==> src/rtl/serial_pattern_tx.sv <==
// serial_pattern_tx
// -----------------
// Transmit side of the "01"-framed serial bit line. A parallel word is taken
// through a valid/ready handshake and sent on the single line A as:
//   sync 0, sync 1, WIDTH data bits MSB-first, GAP_BITS high guard bits.
// Every serial bit is held for BIT_CYCLES clock cycles. The line idles high,
// so a downstream 0->1 detector locks onto the sync pair.
//
// Ports
//   clk        in   rising-edge clock
//   rst        in   asynchronous, active-low reset
//   load_data  in   word to transmit, captured on accept
//   load_valid in   requester has a word
//   load_ready out  block can accept (decoded from the state register: IDLE)
//   A          out  registered serial line, idles 1
//   busy       out  registered, high for the whole frame
//   done       out  registered one-cycle pulse in the first IDLE cycle
module serial_pattern_tx #(
    parameter int WIDTH      = 8,
    parameter int BIT_CYCLES = 1,
    parameter int GAP_BITS   = 2
) (
    input  logic             clk,
    input  logic             rst,
    input  logic [WIDTH-1:0] load_data,
    input  logic             load_valid,
    output logic             load_ready,
    output logic             A,
    output logic             busy,
    output logic             done
);

    localparam int CW   = $clog2(BIT_CYCLES + 1);
    localparam int BMAX = (WIDTH > GAP_BITS) ? WIDTH : GAP_BITS;
    localparam int BW   = $clog2(BMAX + 1);

    localparam logic [CW-1:0] CYC_LAST  = CW'(BIT_CYCLES - 1);
    localparam logic [BW-1:0] DATA_LAST = BW'(WIDTH - 1);
    localparam logic [BW-1:0] GAP_LAST  = BW'(GAP_BITS - 1);

    typedef enum logic [2:0] {
        IDLE  = 3'd0,
        SYNC0 = 3'd1,
        SYNC1 = 3'd2,
        DATA  = 3'd3,
        GAP   = 3'd4
    } state_t;

    state_t           state_q, state_d;
    logic [CW-1:0]    cyc_q, cyc_d;
    logic [BW-1:0]    bit_q, bit_d;
    logic [WIDTH-1:0] shift_q, shift_d;
    logic             a_q, a_d;
    logic             busy_q, busy_d;
    logic             done_q, done_d;
    logic             bit_end;

    always_ff @(posedge clk or negedge rst) begin
        if (!rst) begin
            state_q <= IDLE;
            cyc_q   <= '0;
            bit_q   <= '0;
            shift_q <= '0;
            a_q     <= 1'b1;
            busy_q  <= 1'b0;
            done_q  <= 1'b0;
        end else begin
            state_q <= state_d;
            cyc_q   <= cyc_d;
            bit_q   <= bit_d;
            shift_q <= shift_d;
            a_q     <= a_d;
            busy_q  <= busy_d;
            done_q  <= done_d;
        end
    end

    always_comb begin
        state_d = state_q;
        cyc_d   = cyc_q;
        bit_d   = bit_q;
        shift_d = shift_q;
        done_d  = 1'b0;
        a_d     = 1'b1;
        busy_d  = 1'b0;

        // Last cycle of the current serial bit.
        bit_end = (cyc_q == CYC_LAST);

        if (state_q != IDLE) begin
            cyc_d = bit_end ? '0 : cyc_q + 1'b1;
        end

        case (state_q)
            IDLE: begin
                if (load_valid) begin
                    state_d = SYNC0;
                    shift_d = load_data;
                    cyc_d   = '0;
                end
            end
            SYNC0: begin
                if (bit_end) state_d = SYNC1;
            end
            SYNC1: begin
                if (bit_end) state_d = DATA;
            end
            DATA: begin
                if (bit_end) begin
                    shift_d = shift_q << 1;
                    if (bit_q == DATA_LAST) state_d = GAP;
                    else                    bit_d   = bit_q + 1'b1;
                end
            end
            GAP: begin
                if (bit_end) begin
                    if (bit_q == GAP_LAST) begin
                        state_d = IDLE;
                        done_d  = 1'b1;
                    end else begin
                        bit_d = bit_q + 1'b1;
                    end
                end
            end
            default: begin
                state_d = IDLE;
            end
        endcase

        // The bit counter restarts in every state.
        if (state_d != state_q) bit_d = '0;

        // A and busy are registered, so they are decoded from the state being
        // entered; this puts the first sync 0 on the line right after accept.
        case (state_d)
            SYNC0:   a_d = 1'b0;
            DATA:    a_d = shift_d[WIDTH-1];
            default: a_d = 1'b1;
        endcase
        busy_d = (state_d != IDLE);
    end

    assign load_ready = (state_q == IDLE);
    assign A          = a_q;
    assign busy       = busy_q;
    assign done       = done_q;

endmodule

==> config.mk <==
export PLATFORM = asap7
export DESIGN_NAME = serial_pattern_tx
export DESIGN_NICKNAME = d
export VERILOG_FILES = /design/src/rtl/serial_pattern_tx.sv
export SDC_FILE = /design/constraint.sdc
export NUM_CORES = 1
export LEC_CHECK = 0
export BUFFER_PORTS_ARGS = -buffer_cell BUFx2_ASAP7_75t_R
export CAP_MARGIN = 15
export CORE_MARGIN = 1.2
export CORE_UTILIZATION = 50
export CORNER = TC
export CTS_BUF_LIST = BUFx4_ASAP7_75t_R BUFx8_ASAP7_75t_R
export DETAILED_ROUTE_END_ITERATION = 12
export PLACE_DENSITY_LB_ADDON = 0.25
export SYNTH_ARGS = -nofsm -noshare
export SYNTH_HDL_FRONTEND = slang
export SYNTH_SLANG_ARGS = --single-unit
export TNS_END_PERCENT = 100
==> constraint.sdc <==
# times in ps, capacitances in fF
create_clock -name clk -period 570 [get_ports clk]
set_clock_uncertainty 10 [all_clocks]
set_input_delay 0 -clock clk [delete_from_list [all_inputs] [get_ports clk]]
set_output_delay 0 -clock clk [all_outputs]
set_load 1 [all_outputs]
==> results of run 1 <==
==> Yosys cell counts, types with 2 or more instances <==
cell type	n
OA21x2	5
AO21x1	5
NAND2x1	4
BUFx6f	4
AND4x2	2
OR4x2	2
OAI22x1	2
INVx1	20
AOI21x1	2
DFFASRHQNx1	19
OAI21x1	3
AND2x2	4
AO221x2	7
AND4x1	2
NOR2x1	8
AND3x1	6
==> final timing paths <==
kind	end	depth (start not counted)	slack, ps	start
max in group asynchronous	A	5	492	rst
worst max register to register	bit_q[1]	5	242	state_q[0]
min in group asynchronous	shift_q[7]	5	9	rst
worst min register to register	shift_q[7]	1	46	shift_q[7]
worst min-delay path	cyc_q	5	6	load_valid
worst max-delay path	bit_q[1]	5	242	state_q[0]
==> timing repair <==
action | 4_1_cts | 5_1_grt
endpoints found under the hold margin | 31 | 0
hold buffers | 30 | 0
setup buffers | 0 | 0
==> per-layer routing <==
metal  GRT usage  vias to the layer above
M1             -                      481
M2         0.133                      660
M3         0.128                       78
M4        0.0161                       12
M5        0.0298                        0
M6             0                        0
M7             0                        -
==> metrics by stage <==
stage / total power, W / std cells / setup slack (ps)
floorplan: 0.000127 / 130 / 293
global placement: 0.000123 / 178 / 257
detailed placement: 0.000124 / 178 / 248
CTS: 0.000151 / 212 / 246
global route: 0.000158 / 212 / 234
finish: 0.000151 / 212 / 242
==> tightest hold or removal path, stage by stage <==
cell and delay [ps]:
BUFx2 13, BUFx2 18, BUFx2 17, INVx1 15, AND3x1 21
==> final cells by class <==
type                       count  area, sq um  area share
timing repair buffer          44         3.21       0.154
tie                           19        0.831      0.0399
tap                           40         1.17      0.0560
inverter                      22         1.04      0.0497
clock buffer                   3        0.306      0.0147
clock inverter                 1       0.0583     0.00280
sequential                    19         7.20       0.346
multi-input combinational     64         7.01       0.337
==> registers in the layout (all words and copies together), names as in the netlist <==
name,cells
busy,1
done,1
shift_q,8
A,1
state_q,3
bit_q,4
cyc_q,1
==> where the power goes <==
group | internal [W] | switching [W] | total [W]
clock | 0.0000100 | 0.0000127 | 0.0000227
combinational | 0.0000380 | 0.0000385 | 0.0000765
sequential | 0.0000396 | 0.0000122 | 0.0000519
==> cells by family (layout without fill, tap and decap cells) <==
logic type             count (synthesis)  count (layout)  synth area share
AO/OA/AOI/OAI                         29              29             0.223
XOR/XNOR                               1               1            0.0109
buffers and inverters                 28              70             0.114
flip-flops                            19              19             0.447
other                                  1              19           0.00272
AND/OR/NAND/NOR                       34              34             0.202
==> qor.yml, run 1 <==
dpl_cell_area_sq_um: 18.3
slowest_stage: "DFFASRHQNx1"
cap_violations: 0
start_util: 0.531
ios: 15
areaGrowthSynthToFinish_pct: 29.4
crit_type: "reg -> reg"
core_sq_um: 30.3
slew_violations: 0
placement.io_buffers: 14
filler_cell_count: 151
fp.dieH_microns: 8.07
ys_warn_count: 1
clockRootBuffer: "BUFx4"
wl_m4_microns: 22
yosys-top-cells-area: "DFFASRHQNx1, AO221x2, INVx1"
synth_cell_types: 33
hold_viol_final: 0
fin_crit_sh: 0.576
powerDensity_nw_per_um2: 7250
clkTransAtPathRegs_ps: 22
stdcell_area_sq_um: 20.8
num_antenna_cells: 0
synth.yosys.seq_area_share: 0.447
die_x_microns: 8.07
wl_m3_microns: 161
wire_per_inst_microns: 1.46
crit_buf_inv: 1
cp-start-kind: "register"
gp_congestion: 0.460
drt_iter0_drc: 38
antenna_left: 0
slew_headroom: 0.668
ys_async_sr_fraction: 1.00
cts_resized: 0
mostFrequentLayoutCells: "BUFx2, INVx1, DFFASRHQNx1, TIEHIx1, NOR2x1"
finalSetupViolCount: 0
clockBufferDepth: 2
syn-cell-area_sq_um: 16.1
min_path_type: "in -> reg"
worstSkewPairLatency_ps: 52
dpl.hpwl_microns: 198
synth_area_per_cell_sq_um: 0.144
htreeDepth: 1
ys.flop_type: "DFFASRHQNx1"
max_stage_delay_ps: 103
cts_buffers: 3
tightest_slew_ps: 106
drc: 0
power_leakage_nw: 16.0
clock_sinks: 19
yosysTopAreaCell: "DFFASRHQNx1"
ys_seq_elements: 19
status: "completed"
drt_first_pass_iters: 3
synthCells: 112
die_area_sq_um: 65.2
path_cells: "INVx5 > AND4x1 > AO32x2 > AO21x1 > AND3x2"
drive_above_1_share: 0.453
crit_family: "flip-flops"
layout.nets: 184
whs_ps: 6.34
final_common_cell: "BUFx2"
drt_wl_total_microns: 310
dr.max_layer_used: "M5"
grt_max_degree: 20
cp.required_ps: 595
end_kind: "register"
synth.top_cell.area_share: 0.447
fin_util: 0.687
fin_tns_setup_ps: 0
cp_max_fo: 11
globalRouteOverflowTotal: 0
track_usage: 0.0629
vdd_drop_max_v: 0.00419
first_global_vias: 1217
fmax_mhz: 3050
m2_length_microns: 112
rows: 20
viasPerCell: 5.81
grt_pass1_wl_microns: 538
vias: 1231
fin_crit_ps: 328
tritoncts: "built"
rsz0062_at_grt: "no"
arrival_ps: 354
Note: power is estimated with default switching activity, not from simulation.
==> inputs of run 2 (changes only) <==
--- a/config.mk
+++ b/config.mk
@@ -5,6 +5,7 @@
 export SDC_FILE = /design/constraint.sdc
 export NUM_CORES = 1
 export LEC_CHECK = 0
+export ABC_AREA = 1
 export BUFFER_PORTS_ARGS = -buffer_cell BUFx2_ASAP7_75t_R
 export CAP_MARGIN = 15
 export CORE_MARGIN = 1.2
==> constraint.sdc (replaced) <==
# times in ps, capacitances in fF
create_clock -name clk -period 266 [get_ports clk]
set_clock_uncertainty 10 [all_clocks]
set_input_delay 0 -clock clk [delete_from_list [all_inputs] [get_ports clk]]
set_output_delay 0 -clock clk [all_outputs]
set_load 1 [all_outputs]
==> qor.yml, run 2 <==
drt_iter0_drc: 3
top_regs: "shift_q x8, bit_q x4, state_q x3"
dpl.hpwl_microns: 242
crit_buf_inv: 1
grt_max_degree: 20
power_leakage_nw: 17.6
synthCells: 128
drive_above_1_share: 0.361
layout.nets: 217
use_m2: 0.129
slew_headroom: 0.729
ys_warn_count: 1
rows: 21
tritoncts: "built"
clock_sinks: 19
top_usage_layer: "M3"
cp-start-kind: "register"
final_common_cell: "BUFx2"
cp.required_ps: 290
cts_buffers: 3
synth_cell_types: 26
rsz0062_at_grt: "yes"
drt_first_pass_iters: 2
slew_violations: 0
synth.top_cell.area_share: 0.410
yosys-top-cells-area: "DFFASRHQNx1, INVx1, AOI21x1"
fin_crit_ps: 260
crit_type: "reg -> reg"
placement.io_buffers: 14
start_util: 0.531
grt_pass1_wl_microns: 588
max_stage_delay_ps: 84
synth.yosys.seq_area_share: 0.410
tightest_slew_ps: 86.6
fmax_mhz: 3840
powerDensity_nw_per_um2: 18200
r2r-end: "bit_q[1]"
areaGrowthSynthToFinish_pct: 37.4
core_sq_um: 33.1
largest_register_ffs: 8
drt_wl_total_microns: 329
ios: 15
path_cells: "NAND2x2 > NOR2x2 > AND2x4 > INVx4 > OAI21x1 > NOR2x2 > NOR2x2 > NOR3x1"
m3_usage: 0.146
r2r.worst_path.cells: 8
first_global_vias: 1389
synth.most_common_cell: "INVx1"
ys_seq_elements: 19
finalSetupViolCount: 0
critical_path.startpoint: "state_q[1]"
track_usage: 0.0650
cp_max_fo: 5
vdd_drop_max_v: 0.0100
drc: 0
r2r_slack_ps: 6
worstSkewPairLatency_ps: 51
mostFrequentLayoutCells: "BUFx2, INVx1, DFFASRHQNx1, TIEHIx1, BUFx3"
viasPerCell: 5.57
vias: 1377
clockBufferDepth: 2
hold_viol_final: 0
globalRouteOverflowTotal: 0
whs_ps: 8.37
end_kind: "register"
ys.flop_type: "DFFASRHQNx1"
antenna_left: 0
ys_async_sr_fraction: 1.00
min_path_type: "in -> async"
yosysTopAreaCell: "DFFASRHQNx1"
rr_startpoint: "state_q[1]"
crit_family: "simple AND/OR/NAND/NOR gates"
slowest_stage: "DFFASRHQNx1"
regMostFlops: "shift_q"
cap_violations: 0
arrival_ps: 284
num_antenna_cells: 0
timing.critical_path.mode_cell: "NOR2x2"
wire_per_inst_microns: 1.33
die_x_microns: 8.33
cts_resized: 0
power_w: 0.000438
syn-cell-area_sq_um: 17.6
ys_top_cells_by_count: "INVx1, DFFASRHQNx1, NOR2x1"
die_area_sq_um: 69.3
htreeDepth: 1
gp_congestion: 0.495
fp.dieH_microns: 8.33
grt.m4_usage: 0.0242
status: "completed"
synth_area_per_cell_sq_um: 0.137
fin_crit_sh: 0.978
clockRootBuffer: "BUFx4"
clkTransAtPathRegs_ps: 22
==> run 2: changes by cell type after synthesis, moves of 3 or more <==
cell / previous run / this run
AO221x2: 7 / 0
AOI21x1: 2 / 9
NAND2x1: 4 / 11
AO221x1: 0 / 6
INVx1: 20 / 26
NOR3x1: 0 / 5
OA21x2: 5 / 0
AND2x2: 4 / 0
AND3x1: 6 / 10
NOR2x1: 8 / 12
BUFx6f: 4 / 1
NOR2x2: 0 / 3
==> run 2: what timing repair did <==
item | 4_1_cts | 5_1_grt
hold endpoints to repair | 30 | 0
endpoints found under the setup margin | 0 | 4
setup buffers | 0 | 2
hold buffers | 29 | 0
==> run 2: layout make-up <==
cell class                      count  area [sq um]
Fill cell                         167          8.95
Tap cell                           42          1.22
Clock buffer                        4         0.408
Tie cell                           19         0.831
Inverter                           29          1.40
Multi-Input combinational cell     75          8.51
Timing Repair Buffer               59          4.53
Sequential cell                    19          7.20
==> run 2: cells by family after synthesis <==
family                 Yosys count  share of synthesized area
other                            1                    0.00249
buffers and inverters           33                      0.102
flip-flops                      19                      0.410
XOR/XNOR                         2                     0.0183
AO/OA/AOI/OAI                   27                      0.189
AND/OR/NAND/NOR                 46                      0.278
==> run 2: worst max-delay path by stage <==
stage	end	slack, ps	depth (start not counted)
after floorplan	bit_q[2]	-8	8
after global placement	bit_q[0]	6	8
after detailed placement	bit_q[0]	0.9	8
after CTS	bit_q[3]	3	8
after global routing	bit_q[1]	-2	8
final	bit_q[1]	6	8
==> run 2: layer usage <==
layer  routed length, microns  up-vias  part of all wire
M7                          0        -                 0
M6                          0        0                 0
M5                          5        0             0.015
M4                         33        8              0.10
M3                        176       78              0.53
M2                        113      746              0.34
M1                          -      545                 -
==> run 2: through the flow <==
step	cell area, sq um	std cells	setup slack (ps)	utilization	setup TNS (ps)
2_1_floorplan	18.3	146	-7.52	-	-28.2
3_3_place_gp	21.4	212	6.04	0.648	0
3_5_place_dp	21.4	212	0.856	0.648	0
4_1_cts	23.9	245	3.17	0.724	0
5_1_grt	24.1	247	-2.37	0.729	-8.07
6_report	24.1	247	5.88	0.729	0
==> run 2: report_power, final <==
part	leakage [nW]	internal [W]	switching [W]
Combinational	14.1	0.000113	0.000148
Clock	0.477	0.0000271	0.0000263
Sequential	3.03	0.000108	0.0000168
==> run 2: worst min-delay path, cell delays in order <==
cell and delay (ps):
BUFx2 13, BUFx2 16, BUFx2 15, BUFx2 16, BUFx2 44
==> inputs of run 3 (changes only) <==
--- a/config.mk
+++ b/config.mk
@@ -13,6 +13,7 @@
 export CORNER = TC
 export CTS_BUF_LIST = BUFx4_ASAP7_75t_R BUFx8_ASAP7_75t_R
 export DETAILED_ROUTE_END_ITERATION = 12
+export HOLD_SLACK_MARGIN = 10.0
 export PLACE_DENSITY_LB_ADDON = 0.25
 export SYNTH_ARGS = -nofsm -noshare
 export SYNTH_HDL_FRONTEND = slang
==> qor.yml, run 3 (synthesis gave the netlist of run 2 again) <==
drt_wl_total_microns: 331
grt_max_degree: 20
slew_violations: 0
die_x_microns: 8.33
clockBufferDepth: 2
dpl_cell_area_sq_um: 21.4
dpl.hpwl_microns: 242
ios: 15
vias: 1381
drt_iter0_drc: 4
stdcell_area_sq_um: 24.3
wl_m4_microns: 33
start_util: 0.531
viasPerCell: 5.55
wl_m3_microns: 179
grt_pass1_wl_microns: 589
end_kind: "register"
slew_headroom: 0.726
worstSkewPairLatency_ps: 51
layout.nets: 219
fp.dieH_microns: 8.33
arrival_ps: 284
vdd_drop_max_v: 0.0100
rsz0062_at_grt: "yes"
hold_viol_final: 0
clockRootBuffer: "BUFx4"
wire_per_inst_microns: 1.33
filler_cell_count: 165
fmax_mhz: 3850
first_global_vias: 1395
rows: 21
htreeDepth: 1
cts_buffers: 3
fin_util: 0.734
antenna_left: 0
power_w: 0.000439
gp_congestion: 0.495
clkTransAtPathRegs_ps: 22
cap_violations: 0
m2_length_microns: 112
placement.io_buffers: 14
areaGrowthSynthToFinish_pct: 38.2
whs_ps: 11.1
cp.required_ps: 290
status: "completed"
mostFrequentLayoutCells: "BUFx2, INVx1, DFFASRHQNx1, TIEHIx1, BUFx3"
globalRouteOverflowTotal: 0
finalSetupViolCount: 0
dr.max_layer_used: "M5"
drc: 0
power_leakage_nw: 17.7
tritoncts: "built"
top_regs: "shift_q x8, bit_q x4, state_q x3"
powerDensity_nw_per_um2: 18100
track_usage: 0.0652
core_sq_um: 33.1
num_antenna_cells: 0
cp_max_fo: 5
regMostFlops: "shift_q"
tightest_slew_ps: 87.5
fin_crit_sh: 0.977
cp-start-kind: "register"
fin_crit_ps: 260
drt_first_pass_iters: 2
min_path_type: "in -> reg"
largest_register_ffs: 8
drive_above_1_share: 0.367
final_common_cell: "BUFx2"
cts_resized: 0
clock_sinks: 19
die_area_sq_um: 69.3
fin_tns_setup_ps: 0
crit_type: "reg -> reg"
==> run 3: cell types whose count changed in the layout (fill, tap and decap cells not counted), sizes merged <==
cell / previous run / this run
BUF: 63 / 65
==> run 3: final cells by class <==
type | instances | area (sq um) | area share
multi-input combinational | 75 | 8.51 | 0.351
sequential | 19 | 7.20 | 0.297
timing repair buffer | 61 | 4.68 | 0.193
inverter | 29 | 1.40 | 0.0577
tap | 42 | 1.22 | 0.0505
tie | 19 | 0.831 | 0.0343
clock buffer | 4 | 0.408 | 0.0168
==> run 3: worst paths after layout <==
| path | start | to | slack (ps) | cells after the start |
|---|---|---|---|---|
| worst max-delay path | state_q[1] | bit_q[1] | 6 | 8 |
| max in group asynchronous | rst | A | 174 | 6 |
| min in group asynchronous | rst | busy | 24 | 6 |
| worst min-delay path | load_valid | shift_q[0] | 11 | 4 |
| worst min register to register | shift_q[0] | shift_q[0] | 60 | 2 |
| worst max register to register | state_q[1] | bit_q[1] | 6 | 8 |
==> run 3: stage by stage <==
stage               std cells  worst slack (ps)
global placement          212              6.04
global route              249             -2.37
finish                    249              6.15
floorplan                 146             -7.52
detailed placement        212             0.856
CTS                       247              3.17
==> run 3: where the power goes <==
group          internal (W)  switching, W
registers          0.000108     0.0000168
clock network     0.0000271     0.0000264
logic              0.000113      0.000148
total              0.000248      0.000191
==> run 3: per-layer routing <==
layer | global-route usage | vias to the layer above
M2 | 0.129 | 741
M4 | 0.0242 | 8
M7 | 0 | -
M6 | 0 | 0
M5 | 0.0157 | 0
M1 | - | 549
M3 | 0.147 | 83
==> run 3: repair_timing <==
action,CTS,global route
setup endpoints to repair,0,4
setup buffers,0,2
endpoints found under the hold margin,30,0
hold buffers,31,0
==> run 3: critical path, cell delays in order, from the launching register on <==
cell and delay, ps:
DFFASRHQNx1 84, NAND2x2 32, NOR2x2 16, AND2x4 25, INVx4 9, OAI21x1 15, NOR2x2 14, NOR2x2 19
NOR3x1 16
